--- config.mk ---
export PLATFORM = ihp-sg13g2
export DESIGN_NAME = csi_rx_depacketizer
export DESIGN_NICKNAME = d
export VERILOG_FILES = /design/src/rtl/csi_rx_depacketizer.sv
export SDC_FILE = /design/constraint.sdc
export NUM_CORES = 1
export LEC_CHECK = 0
export BUFFER_PORTS_ARGS = -buffer_cell sg13g2_buf_4
export CELL_PAD_IN_SITES_DETAIL_PLACEMENT = 0
export CELL_PAD_IN_SITES_GLOBAL_PLACEMENT = 1
export CORE_ASPECT_RATIO = 0.6
export CORE_MARGIN = 25
export CORE_UTILIZATION = 39
export DETAILED_ROUTE_END_ITERATION = 7
export PLACE_DENSITY = 0.63
export SETUP_SLACK_MARGIN = 0.05
export SYNTH_ARGS = -nofsm -noshare
export SYNTH_HDL_FRONTEND = slang
export SYNTH_SLANG_ARGS = --single-unit
--- constraint.sdc ---
create_clock -name clk -period 4.9 [get_ports clk]
set_clock_uncertainty 0.05 [all_clocks]
set_input_delay 0.245 -clock clk [delete_from_list [all_inputs] [get_ports clk]]
set_output_delay 0.245 -clock clk [all_outputs]
set_load 0.02 [all_outputs]
--- src/rtl/csi_rx_depacketizer.sv ---
`default_nettype none
// ============================================================================
// Module      : csi_rx_depacketizer
// Description : CSI-2 byte-stream depacketizer. It decodes FS/FE short packets
//               and RAW14 long packets into a 14-bit pixel stream.
// Revision    : 1.0 - initial release
// ============================================================================
module csi_rx_depacketizer #(
  parameter logic [1:0] VIRTUAL_CHANNEL   = 2'h0,
  parameter logic [7:0] EXPECTED_ECC      = 8'hCC,
  parameter int         IMAGE_PIXEL_WIDTH = 14
) (
  input  logic                         clk,
  input  logic                         rst_n,
  input  logic                         rx_active,
  input  logic                         rx_valid,
  input  logic [7:0]                   rx_data,
  output logic                         pix_valid,
  output logic [IMAGE_PIXEL_WIDTH-1:0] pix_data,
  output logic                         pix_sol,
  output logic                         pix_eol,
  output logic                         frame_start,
  output logic                         frame_end,
  output logic [15:0]                  frame_num,
  output logic [15:0]                  line_num,
  output logic                         err_ecc,
  output logic                         err_dt,
  output logic                         err_wc,
  output logic                         err_trunc
);

  typedef enum logic [2:0] {
    S_IDLE       = 3'd0,
    S_HDR        = 3'd1,
    S_PAYLOAD    = 3'd2,
    S_FOOTER     = 3'd3,
    S_DROP       = 3'd4,
    S_DROP_BURST = 3'd5
  } state_t;

  localparam logic [5:0] c_dt_fs       = 6'h00;
  localparam logic [5:0] c_dt_fe       = 6'h01;
  localparam logic [5:0] c_dt_raw14    = 6'h2D;
  localparam logic [5:0] c_dt_long_min = 6'h10;

  state_t      r_state;
  logic [1:0]  r_hdr_cnt;
  logic [7:0]  r_di;
  logic [7:0]  r_wc_lo;
  logic [7:0]  r_wc_hi;
  logic [16:0] r_remain;
  logic [2:0]  r_gidx;
  logic [7:0]  r_grp [0:5];
  logic        r_first;
  logic [13:0] r_pix_q [0:2];
  logic [1:0]  r_drain_cnt;
  logic        r_eol_q;

  logic [15:0] w_wc;
  logic        w_wc_ok;
  logic        w_hdr_done;
  logic        w_last_byte;
  logic        w_grp_done;
  state_t      w_dec_state;
  logic        w_dec_fs, w_dec_fe, w_dec_err_ecc, w_dec_err_dt, w_dec_err_wc;
  state_t      w_state_nxt;
  state_t      w_state_fin;
  logic [1:0]  w_hdr_cnt_nxt;
  logic        w_trunc;
  logic [13:0] w_p1, w_p2, w_p3, w_p4;

  assign w_wc        = {r_wc_hi, r_wc_lo};
  assign w_wc_ok     = (w_wc != 16'd0) && ((w_wc % 16'd7) == 16'd0);
  assign w_hdr_done  = (r_state == S_HDR) && rx_valid && (r_hdr_cnt == 2'd3);
  assign w_last_byte = (r_remain == 17'd1);
  assign w_grp_done  = (r_state == S_PAYLOAD) && rx_valid && (r_gidx == 3'd6);

  // Group byte 6 is the live rx_data byte, so pixels are ready on its accept edge
  assign w_p1 = {r_grp[0], r_grp[4][5:0]};
  assign w_p2 = {r_grp[1], r_grp[5][3:0], r_grp[4][7:6]};
  assign w_p3 = {r_grp[2], rx_data[1:0], r_grp[5][7:4]};
  assign w_p4 = {r_grp[3], rx_data[7:2]};

  always_comb begin
    w_dec_state   = S_HDR;
    w_dec_fs      = 1'b0;
    w_dec_fe      = 1'b0;
    w_dec_err_ecc = 1'b0;
    w_dec_err_dt  = 1'b0;
    w_dec_err_wc  = 1'b0;
    if (rx_data != EXPECTED_ECC) begin
      w_dec_err_ecc = 1'b1;
      w_dec_state   = S_DROP_BURST;
    end else if (r_di[7:6] != VIRTUAL_CHANNEL) begin
      if (r_di[5:0] >= c_dt_long_min) w_dec_state = S_DROP;
    end else begin
      case (r_di[5:0])
        c_dt_fs: w_dec_fs = 1'b1;
        c_dt_fe: w_dec_fe = 1'b1;
        c_dt_raw14: begin
          if (w_wc_ok) begin
            w_dec_state = S_PAYLOAD;
          end else begin
            w_dec_err_wc = 1'b1;
            w_dec_state  = S_DROP;
          end
        end
        default: begin
          w_dec_err_dt = 1'b1;
          if (r_di[5:0] >= c_dt_long_min) w_dec_state = S_DROP;
        end
      endcase
    end
  end

  always_comb begin
    w_state_nxt   = r_state;
    w_hdr_cnt_nxt = 2'd0;
    case (r_state)
      S_IDLE: begin
        if (rx_valid && rx_active) begin
          w_state_nxt   = S_HDR;
          w_hdr_cnt_nxt = 2'd1;
        end
      end
      S_HDR: begin
        w_hdr_cnt_nxt = rx_valid ? r_hdr_cnt + 2'd1 : r_hdr_cnt;
        if (w_hdr_done) w_state_nxt = w_dec_state;
      end
      S_PAYLOAD: if (rx_valid && w_last_byte) w_state_nxt = S_FOOTER;
      S_FOOTER, S_DROP: if (rx_valid && w_last_byte) w_state_nxt = S_HDR;
      default: ;
    endcase
    // A byte arriving as rx_active drops is still consumed before judging truncation
    w_trunc = !rx_active &&
              ((w_state_nxt inside {S_PAYLOAD, S_FOOTER, S_DROP}) ||
               ((w_state_nxt == S_HDR) && (w_hdr_cnt_nxt != 2'd0)));
    w_state_fin = rx_active ? w_state_nxt : S_IDLE;
  end

  always_ff @(posedge clk or negedge rst_n) begin
    if (!rst_n) begin
      r_state     <= S_IDLE;
      r_hdr_cnt   <= 2'd0;
      r_di        <= 8'd0;
      r_wc_lo     <= 8'd0;
      r_wc_hi     <= 8'd0;
      r_remain    <= 17'd0;
      r_gidx      <= 3'd0;
      r_first     <= 1'b0;
      r_drain_cnt <= 2'd0;
      r_eol_q     <= 1'b0;
      for (int i = 0; i < 6; i++) r_grp[i] <= 8'd0;
      for (int i = 0; i < 3; i++) r_pix_q[i] <= 14'd0;
      pix_valid   <= 1'b0;
      pix_data    <= '0;
      pix_sol     <= 1'b0;
      pix_eol     <= 1'b0;
      frame_start <= 1'b0;
      frame_end   <= 1'b0;
      frame_num   <= 16'd0;
      line_num    <= 16'd0;
      err_ecc     <= 1'b0;
      err_dt      <= 1'b0;
      err_wc      <= 1'b0;
      err_trunc   <= 1'b0;
    end else begin
      r_state     <= w_state_fin;
      r_hdr_cnt   <= rx_active ? w_hdr_cnt_nxt : 2'd0;
      frame_start <= w_hdr_done && w_dec_fs;
      frame_end   <= w_hdr_done && w_dec_fe;
      err_ecc     <= w_hdr_done && w_dec_err_ecc;
      err_dt      <= w_hdr_done && w_dec_err_dt;
      err_wc      <= w_hdr_done && w_dec_err_wc;
      err_trunc   <= w_trunc;
      pix_sol     <= 1'b0;
      pix_eol     <= 1'b0;

      if (rx_valid && (((r_state == S_IDLE) && rx_active) ||
                       ((r_state == S_HDR) && (r_hdr_cnt != 2'd3)))) begin
        case (r_hdr_cnt)
          2'd0:    r_di    <= rx_data;
          2'd1:    r_wc_lo <= rx_data;
          2'd2:    r_wc_hi <= rx_data;
          default: ;
        endcase
      end

      if (w_hdr_done) begin
        r_remain <= (w_dec_state == S_DROP) ? {1'b0, w_wc} + 17'd2 : {1'b0, w_wc};
        r_gidx   <= 3'd0;
        r_first  <= 1'b1;
        if (w_dec_fs) frame_num <= w_wc;
      end

      if (rx_valid && (r_state inside {S_PAYLOAD, S_FOOTER, S_DROP}))
        r_remain <= ((r_state == S_PAYLOAD) && w_last_byte) ? 17'd2 : r_remain - 17'd1;

      if ((r_state == S_PAYLOAD) && rx_valid) begin
        if (r_gidx == 3'd6) begin
          r_gidx <= 3'd0;
        end else begin
          r_grp[r_gidx] <= rx_data;
          r_gidx        <= r_gidx + 3'd1;
        end
      end

      if (w_grp_done) begin
        pix_valid   <= 1'b1;
        pix_data    <= w_p1;
        pix_sol     <= r_first;
        r_first     <= 1'b0;
        r_pix_q[0]  <= w_p2;
        r_pix_q[1]  <= w_p3;
        r_pix_q[2]  <= w_p4;
        r_drain_cnt <= 2'd3;
        r_eol_q     <= w_last_byte && !w_trunc;
      end else if (r_drain_cnt != 2'd0) begin
        pix_valid   <= 1'b1;
        pix_data    <= r_pix_q[0];
        r_pix_q[0]  <= r_pix_q[1];
        r_pix_q[1]  <= r_pix_q[2];
        r_drain_cnt <= r_drain_cnt - 2'd1;
        if ((r_drain_cnt == 2'd1) && r_eol_q && !w_trunc) begin
          pix_eol  <= 1'b1;
          line_num <= line_num + 16'd1;
        end
      end else begin
        pix_valid <= 1'b0;
      end

      // A truncated packet never reports end-of-line, even if its pixels already drained
      if (w_trunc) r_eol_q <= 1'b0;
      if (w_hdr_done && w_dec_fs) line_num <= 16'd0;
    end
  end

endmodule
`default_nettype wire

* Word level (Yosys, flattened, before mapping)
Index checks and enable logic that the tools add are counted.
** Cells by class
- Reduce and logical (&&, ||, !) cells :: 53
- Div/mod/pow operators :: 1
- Magnitude comparators :: 3
- Eq/ne operators :: 20
- Bitwise operators :: 2
- Add/sub/neg operators :: 6
- Mux-type cells :: 59
** Operator list (count)
- 2-to-1 mux 17 bit :: 4
- 2-to-1 mux 16 bit :: 4
- 2-to-1 mux 28 bit :: 2
- bitwise mux 48 bit :: 1
- 2-to-1 mux 3 bit :: 12
- 2-to-1 mux 14 bit :: 2
- 2-to-1 mux 1 bit :: 25
- demux 8 bit (select 3 bit) :: 1
- logical AND 1 bit :: 23
- nonzero test 2 bit :: 10
- adder 16 x 2 -> 17 bit (second input constant) :: 1
- == test 17 x 1 -> 1 bit (second input constant) :: 1
- subtractor 17 x 1 -> 17 bit (second input constant) :: 1
- adder 16 x 1 -> 16 bit (second input constant) :: 1
- logical NOT 16 bit :: 1
- remainder unit 16 x 3 -> 16 bit (second input constant) :: 1
- nonzero test 16 bit :: 1
- == test 3 x 2 -> 1 bit (second input constant) :: 4
- == test 3 bit (second input constant) :: 4
- one-hot mux 3 bit (4 select lines) :: 1
- AND reduction 2 bit :: 5
- 2-to-1 mux 2 bit :: 4
- 2-to-1 mux 8 bit :: 1
- inequality test 8 bit (second input constant) :: 1
- other kinds (26) :: 33
** Word-level totals
- Register bits :: 198
- Input bits :: 12

* Logic depth before layout (Yosys ltp)
Gate-level depths: netlist (run 1).
- Word-level depth :: 19
- Mapped depth :: 30

* Worst setup path before layout (run 1)
Ideal clock, no wire load.
- Path kind :: register to register
- Start :: register r_wc_hi[3]
- End :: register r_remain[13]
- Setup time :: 0.119 ns
- Stages on the path, launching flop included :: 30
- Required time :: 4.731 ns
- Slack :: 1.177 ns
- Arrival :: 3.554 ns
- Cells stage by stage :: dfrbpq_1 buf_8 and2_1 buf_1 o21ai_1 a21o_1 buf_2 a21o_1 a221oi_1 buf_4 or2_1 and2_1 buf_4 mux2_1 a22oi_1 buf_2 and3_2 buf_8 o21ai_1 a221oi_1 or4_1 a221oi_1 a221oi_1 buf_2 o21ai_1 buf_4 nor4_2 and3_1 mux2_1 a21o_1
** Between the ends
- Cells in the longest elaborated chain, start to end :: 11
- Elaborated cells between the ends (all ways) :: 13
- Classes of those cells :: 1 x add/sub; 1 x div; 1 x eq/ne; 7 x mux; 3 x reduce/logical
** RTL lines
- start, declared :: line 50 : logic [7:0] r_wc_hi;
- start signal, assigned :: line 184 : 2'd2: r_wc_hi <= rx_data;
- remainder unit 16 x 3 -> 16 bit :: line 73 : assign w_wc_ok = (w_wc != 16'd0) && ((w_wc % 16'd7) == 16'd0);
- logical NOT 16 bit :: line 73
- logical AND 1 bit :: line 73
- 2-to-1 mux 3 bit :: line 101 : if (w_wc_ok) begin
- one-hot mux 3 bit (2 select lines) :: line 97 : case (r_di[5:0])
- 2-to-1 mux 3 bit :: line 94 : end else if (r_di[7:6] != VIRTUAL_CHANNEL) begin
- 2-to-1 mux 3 bit :: line 91 : if (rx_data != EXPECTED_ECC) begin
- == test 3 bit :: line 190 : r_remain <= (w_dec_state == S_DROP) ? {1'b0, w_wc} + 17'd2 : {1'b0, w_wc};
- 2-to-1 mux 17 bit * :: line 190
- 2-to-1 mux 17 bit * :: line 189 : if (w_hdr_done) begin
- 2-to-1 mux 17 bit * :: line 196 : if (rx_valid && (r_state inside {S_PAYLOAD, S_FOOTER, S_DROP}))
- end signal, assigned :: line 190
- end signal, assigned :: line 197 : r_remain <= ((r_state == S_PAYLOAD) && w_last_byte) ? 17'd2 : r_remain - 17'd1;
- end, declared :: line 51 : logic [16:0] r_remain;
Every way passes the cells marked *; elsewhere a longest branch is shown, timed or not. The select of a mux whose other input is x is not followed.
A chain may end at the register's enable or synchronous reset.

* Worst setup path after layout (run 1)
- Start :: register r_wc_hi[3]
- End :: register line_num[13]
** Between the ends
- Cells in the longest elaborated chain, start to end :: 17
- Elaborated cells between the ends (all ways) :: 22
- Classes of those cells :: 1 x div; 4 x eq/ne; 6 x mux; 11 x reduce/logical
** RTL lines
- remainder unit 16 x 3 -> 16 bit :: line 73
- logical NOT 16 bit :: line 73
- logical AND 1 bit * :: line 73
- 2-to-1 mux 3 bit * :: line 101
- one-hot mux 3 bit (2 select lines) * :: line 97
- 2-to-1 mux 3 bit * :: line 94
- 2-to-1 mux 3 bit * :: line 91
- 2-to-1 mux 3 bit * :: line 128 : if (w_hdr_done) w_state_nxt = w_dec_state;
- one-hot mux 3 bit (4 select lines) * :: line 119 : case (r_state)
- == test 3 x 2 -> 1 bit, or another cell as far along :: line 136 : ((w_state_nxt inside {S_PAYLOAD, S_FOOTER, S_DROP}) ||
- nonzero test 3 bit / logical AND 1 bit (equally long branches) :: line 136, 137
- logical OR 1 bit * :: line 136
- logical AND 1 bit * :: line 135 : w_trunc = !rx_active &&
- logical NOT 1 bit * :: line 224 : if ((r_drain_cnt == 2'd1) && r_eol_q && !w_trunc) begin
- logical AND 1 bit * :: line 224
- nonzero test 2 bit (no line) *
- AND reduction 3 bit (no line) *
- end signal, assigned :: line 226 : line_num <= line_num + 16'd1;
- end, declared :: line 25 : output logic [15:0] line_num,
Every way passes the cells marked *; elsewhere a longest branch is shown, timed or not.

==> out/qor.yml, run 1 <==
status: "complete, but fails checks"
clk_latency_ns: 0.30
post_synth_inst_count: 1155
wirelength_um: 38600
ant_nets: 0
n_tap_cell: 0
critPathSlowestCell: "nor4_1"
end_kind: "register"
ys_types: 37
synthMostInstantiatedCell: "dfrbpq_1"
crit_buf_inv: 7
syn2layout_area_growth_pct: 15.6
routed_via_density: 6.64
cp_common_cell: "buf_1"
die_area_um2: 75800
ys_top_cells_by_area: "dfrbpq_1, mux2_1, o21ai_1, a21oi_1, nand2_1"
hold_viol: 0
whs_path_depth: 2
die_h_um: 223
dp_hpwl_um: 29600
drv_fanout: 1
yosysWarnings: 1
cts_htree_levels: 5
tightest_slew_ns: 0.845
netlist_area_um2: 19600
whs_endpoint: "r_state[2]$_DFF_PN0_"
max_stage_delay_ns: 0.26
start_util: 0.398
violations: "fanout limit"
crit_type: "reg -> reg"
grt_util_all_layers: 0.0670
tns_ns: 0
place.gp.congestion: 0.488
r2r_end: "line_num[13]$_DFFE_PN0P_"
firstDrtPassIters: 4
dp_cells: 1225
min-delay-start: "rx_active"
r2r_slack_ns: 0.32
grt_overflow: 0
syn_nets: 1167
start_kind: "register"
cts.path.max_buffers: 3
finalMaxSlewViolations: 0
num_antenna_cells: 0
final_cells: 1284
cts_buffers: 49
final_core_util: 0.461
wl_per_cell_um: 30.0
syn_area_per_cell_um2: 16.9
cp.required_ns: 5.02
setup_viol: 0
fillCellCount: 2863
max-cap-violations: 0
arrival_ns: 4.69
initialDrtViolationCount: 266
die_w_um: 339
grt_pass1_wl_um: 61100
r2r_cells: 27
rows: 45
cts_root_buf: "buf_16"
synth_common_cells: "dfrbpq_1, o21ai_1, nand2_1"
drive_gt1_frac: 0.104
pin_count: 67
synth_top_area_frac: 0.496
finalCritPeriodShare: 0.934
ir_worst_vdd_mv: 2.54
power_density_nw_per_um2: 221
drc: 0
port_buffers: 66
rsz0062_at_grt: "yes"
clkSinkCount: 198
nets: 1292
cts.clk_slew.worst_paths_ns: 0.02
cts_tree: "done"
reg2reg_from: "r_wc_hi[3]$_DFFE_PN0P_"
hp-class: "in -> reg"
ys_seq_elements: 198
antenna_found_initial: 0
synth_top_area_cell: "dfrbpq_1"
crit_path_max_fanout: 8
grt_pass1_vias: 9199
synth-main-ff-cell: "dfrbpq_1"
fmax_ghz: 0.218
power.leakage_nw: 1800
relSlewSlack: 0.663
cpLargestDelayFamily: "compound AO/OA/AOI/OAI gates"
grt_max_degree: 17
ys_seq_area_frac: 0.496
dr_total_vias: 8525
core_um2: 49100
period_needed_ns: 4.58
[kinds of logic after synthesis]
kind of cell,share of synthesized area
and+or+nand+nor,0.191
AOI/OAI and AO/OA,0.147
DFF,0.496
buffers and inverters,0.0617
muxes,0.0817
xor gates and xnor gates,0.0223
[how the worst max path moves through the flow]
stage                                 startpoint                  endpoint  slack [ns]  cells after the start
final                     r_wc_hi[3]$_DFFE_PN0P_  line_num[13]$_DFFE_PN0P_        0.32                     27
after global routing      r_wc_hi[3]$_DFFE_PN0P_  line_num[13]$_DFFE_PN0P_        0.02                     27
after global placement    r_wc_hi[6]$_DFFE_PN0P_  line_num[13]$_DFFE_PN0P_        0.32                     25
after detailed placement  r_wc_hi[3]$_DFFE_PN0P_  line_num[13]$_DFFE_PN0P_        0.27                     26
after floorplan           r_wc_hi[3]$_DFFE_PN0P_  r_remain[13]$_DFFE_PN0P_        1.18                     29
after CTS                 r_wc_hi[3]$_DFFE_PN0P_  line_num[13]$_DFFE_PN0P_        0.24                     26
[layer usage]
metal / up-vias / wire (um) / track usage
Metal1: 4455 / - / -
Metal2: 4003 / 17300 / 0.134
Metal3: 59 / 21000 / 0.133
Metal4: 8 / 143 / 0
Metal5: - / 70 / 0.000401
[worst reg2reg max path, stage by stage, from the launching register on]
cell and delay [ns]:
dfrbpq_1 0.25, buf_1 0.20, o21ai_1 0.09, a21o_1 0.16
a221oi_1 0.20, buf_1 0.17, a21o_1 0.18, a221oi_1 0.09
buf_2 0.11, buf_1 0.10, nor2_1 0.16, nor2_1 0.13
xnor2_1 0.12, a22oi_1 0.18, and3_2 0.22, buf_1 0.18
nor3_1 0.08, nor4_1 0.26, o21ai_1 0.12, a221oi_1 0.16
a221oi_1 0.20, o21ai_1 0.17, nor2b_2 0.18, o21ai_1 0.13
buf_1 0.15, buf_1 0.16, or3_1 0.17, a21oi_1 0.08
[timing repair]
item,CTS,global route
hold buffers,0,0
hold endpoints to repair,0,0
setup buffers,0,4
resized for setup,0,2
endpoints found under the setup margin,0,19
[registers in the layout (all words and copies together) (netlist names), 2 cells and up]
name,cells
r_drain_cnt,2
line_num,16
r_gidx,3
r_remain,17
r_grp,48
r_wc_hi,8
frame_num,16
r_di,8
r_hdr_cnt,2
r_wc_lo,8
r_state,3
r_pix_q,42
pix_data,14
[per-stage QoR]
step | total power, mW | area (um^2) | worst slack, ns | hold WS [ns]
floorplan | 2.81 | 19600 | 1.18 | 0.209
global placement | 2.95 | 20300 | 0.323 | 0.220
detailed placement | 2.95 | 20300 | 0.268 | 0.224
CTS | 4.99 | 22600 | 0.241 | 0.0366
global route | 5.15 | 22600 | 0.0193 | 0.0170
finish | 4.99 | 22600 | 0.322 | 0.0660
[power breakdown]
part           internal [mW]  switching [mW]
logic                  0.232           0.374
registers               2.29          0.0508
clock network           1.45           0.582
[cell usage in the layout, fill, tap and decap left out, drive strengths merged]
cell type | Yosys | routed
a21o | 30 | 30
a21oi | 92 | 92
a221oi | 22 | 22
a22oi | 16 | 16
and2 | 18 | 18
and3 | 8 | 8
and4 | 10 | 10
buf | 116 | 239
dfrbpq | 198 | 198
inv | 26 | 32
mux2 | 88 | 88
nand2 | 107 | 107
nand2b | 10 | 10
nand3 | 22 | 22
nand3b | 2 | 2
nand4 | 16 | 16
nor2 | 54 | 54
nor2b | 59 | 59
nor3 | 50 | 50
nor4 | 21 | 21
o21ai | 127 | 127
or2 | 11 | 11
or3 | 16 | 16
or4 | 6 | 6
xnor2 | 20 | 20
xor2 | 10 | 10
[final cells by class]
class                           count  area (um^2)  area share
Sequential cell                   198         9700       0.429
Multi-Input combinational cell    815         8650       0.383
Clock buffer                       49         2220      0.0983
Timing Repair Buffer              190         1860      0.0824
Inverter                           26          143     0.00634
Clock inverter                      6         32.7     0.00144
No activity file was read; power rests on OpenSTA's default activity.
==> inputs of run 2 (changes only) <==
--- a/config.mk
+++ b/config.mk
@@ -12,7 +12,7 @@
 export CORE_MARGIN = 25
 export CORE_UTILIZATION = 39
 export DETAILED_ROUTE_END_ITERATION = 7
-export PLACE_DENSITY = 0.63
+export PLACE_DENSITY_LB_ADDON = 0.05
 export SETUP_SLACK_MARGIN = 0.05
 export SYNTH_ARGS = -nofsm -noshare
 export SYNTH_HDL_FRONTEND = slang
==> out/qor.yml, run 2 (same netlist as run 1, synthesis figures left out) <==
rows: 45
cts_hold_buffers: 0
final_common_cell: "dfrbpq_1"
top_regs: "r_grp x48, r_pix_q x42, r_remain x17"
whs_ns: 0.0677
initialDrtViolationCount: 348
drv_fanout: 1
core_um2: 49100
grt.metal3_usage: 0.136
crit_type: "reg -> reg"
cts_buffers: 49
start_kind: "register"
place.gp.congestion: 0.477
cts.path.max_buffers: 3
drive_gt1_frac: 0.107
routed_via_density: 6.58
cp.required_ns: 5.01
fmax_ghz: 0.223
drc: 0
tightest_slew_ns: 0.880
arrival_ns: 4.59
power_density_nw_per_um2: 220
nets: 1294
n_tap_cell: 0
rsz0062_at_grt: "yes"
largest_reg_flops: 48
pin_count: 67
period_needed_ns: 4.48
grt_pass1_vias: 9244
max-cap-violations: 0
hp-class: "in -> reg"
die_h_um: 223
dr_total_vias: 8460
wl_per_cell_um: 30.9
cts_htree_levels: 5
violations: "fanout limit"
die_w_um: 339
clk_latency_ns: 0.29
syn2layout_area_growth_pct: 15.9
final_cell_mix: "dfrbpq_1, o21ai_1, buf_1, nand2_1, a21oi_1"
power.leakage_nw: 1800
regMostFlops: "r_grp"
preCtsSetupSlack_ns: 0.345
finalCritPeriodShare: 0.915
tns_ns: 0
wirelength_um: 39700
port_buffers: 66
metal4_usage: 0
ir_worst_vdd_mv: 3.34
final_cells: 1286
cts_tree: "done"
dp_cells: 1226
hold_viol: 0
relSlewSlack: 0.649
start_util: 0.398
end_kind: "register"
firstDrtPassIters: 4
setup_viol: 0
finalWorstSetupSlack_ns: 0.418
num_antenna_cells: 0
crit_path_max_fanout: 8
grt_util_all_layers: 0.0685
die_area_um2: 75800
cts_root_buf: "buf_16"
grt_max_degree: 17
status: "complete, but fails checks"
ant_nets: 0
grt_pass1_wl_um: 62000
cts.clk_slew.worst_paths_ns: 0.02
clkSinkCount: 198
antenna_found_initial: 0
finalMaxSlewViolations: 0
top_usage_layer: "Metal2"
fillCellCount: 2855
grt_overflow: 0
power_mw: 4.99
dp_hpwl_um: 30100
ctsResizeCount: 0
use_metal2: 0.137
[run 2: cell type report]
cell class / count / area, um^2 / area share
Inverter: 26 / 143 / 0.00633
Sequential cell: 198 / 9700 / 0.428
Timing Repair Buffer: 192 / 1910 / 0.0844
Clock inverter: 6 / 32.7 / 0.00144
Clock buffer: 49 / 2220 / 0.0981
Multi-Input combinational cell: 815 / 8650 / 0.382
[run 2: final timing paths]
check | start | depth (start not counted) | to | slack [ns]
max reg2reg | r_wc_hi[6]$_DFFE_PN0P_ | 26 | line_num[14]$_DFFE_PN0P_ | 0.42
min | rx_active | 2 | r_state[2]$_DFF_PN0_ | 0.07
min reg2reg | r_pix_q[24]$_DFFE_PN0P_ | 2 | r_pix_q[24]$_DFFE_PN0P_ | 0.23
min in group asynchronous | rst_n | 1 | pix_data[11]$_DFFE_PN0P_ | 0.12
max in group asynchronous | rst_n | 6 | err_wc$_DFF_PN0_ | 3.59
max | r_wc_hi[6]$_DFFE_PN0P_ | 26 | line_num[14]$_DFFE_PN0P_ | 0.42
[run 2: power breakdown]
group / switching (mW) / internal (mW) / total (mW)
clock network: 0.583 / 1.45 / 2.04
registers: 0.0568 / 2.29 / 2.35
logic: 0.369 / 0.232 / 0.602
total: 1.01 / 3.98 / 4.99
[run 2: per-stage QoR]
stage | utilization | area, um^2
floorplan | - | 19600
global placement | 0.415 | 20400
detailed placement | 0.415 | 20400
CTS | 0.461 | 22600
global route | 0.462 | 22700
finish | 0.462 | 22700
[run 2: what timing repair did]
item	CTS	global route
setup buffers	0	5
setup endpoints to repair	0	18
endpoints found under the hold margin	0	0
[run 2: routing by layer]
layer / up-vias / wire (um)
Metal4: 2 / 214
Metal1: 4465 / -
Metal3: 53 / 21600
Metal5: - / 23
Metal2: 3940 / 17900
[run 2: critical path, cell delays in order, from the launching register on]
cell,delay (ns)
dfrbpq_1,0.28
buf_2,0.18
xor2_1,0.08
a221oi_1,0.24
a21oi_1,0.18
a21o_1,0.17
nor4_1,0.20
or4_1,0.19
and2_1,0.11
buf_1,0.19
xnor2_1,0.10
a22oi_1,0.19
and3_2,0.22
buf_1,0.18
nor3_1,0.08
nor4_1,0.26
o21ai_1,0.12
a221oi_1,0.17
a221oi_1,0.15
buf_1,0.13
o21ai_1,0.14
nor2b_1,0.20
o21ai_1,0.09
buf_4,0.11
buf_4,0.10
or3_1,0.15
a21oi_1,0.09
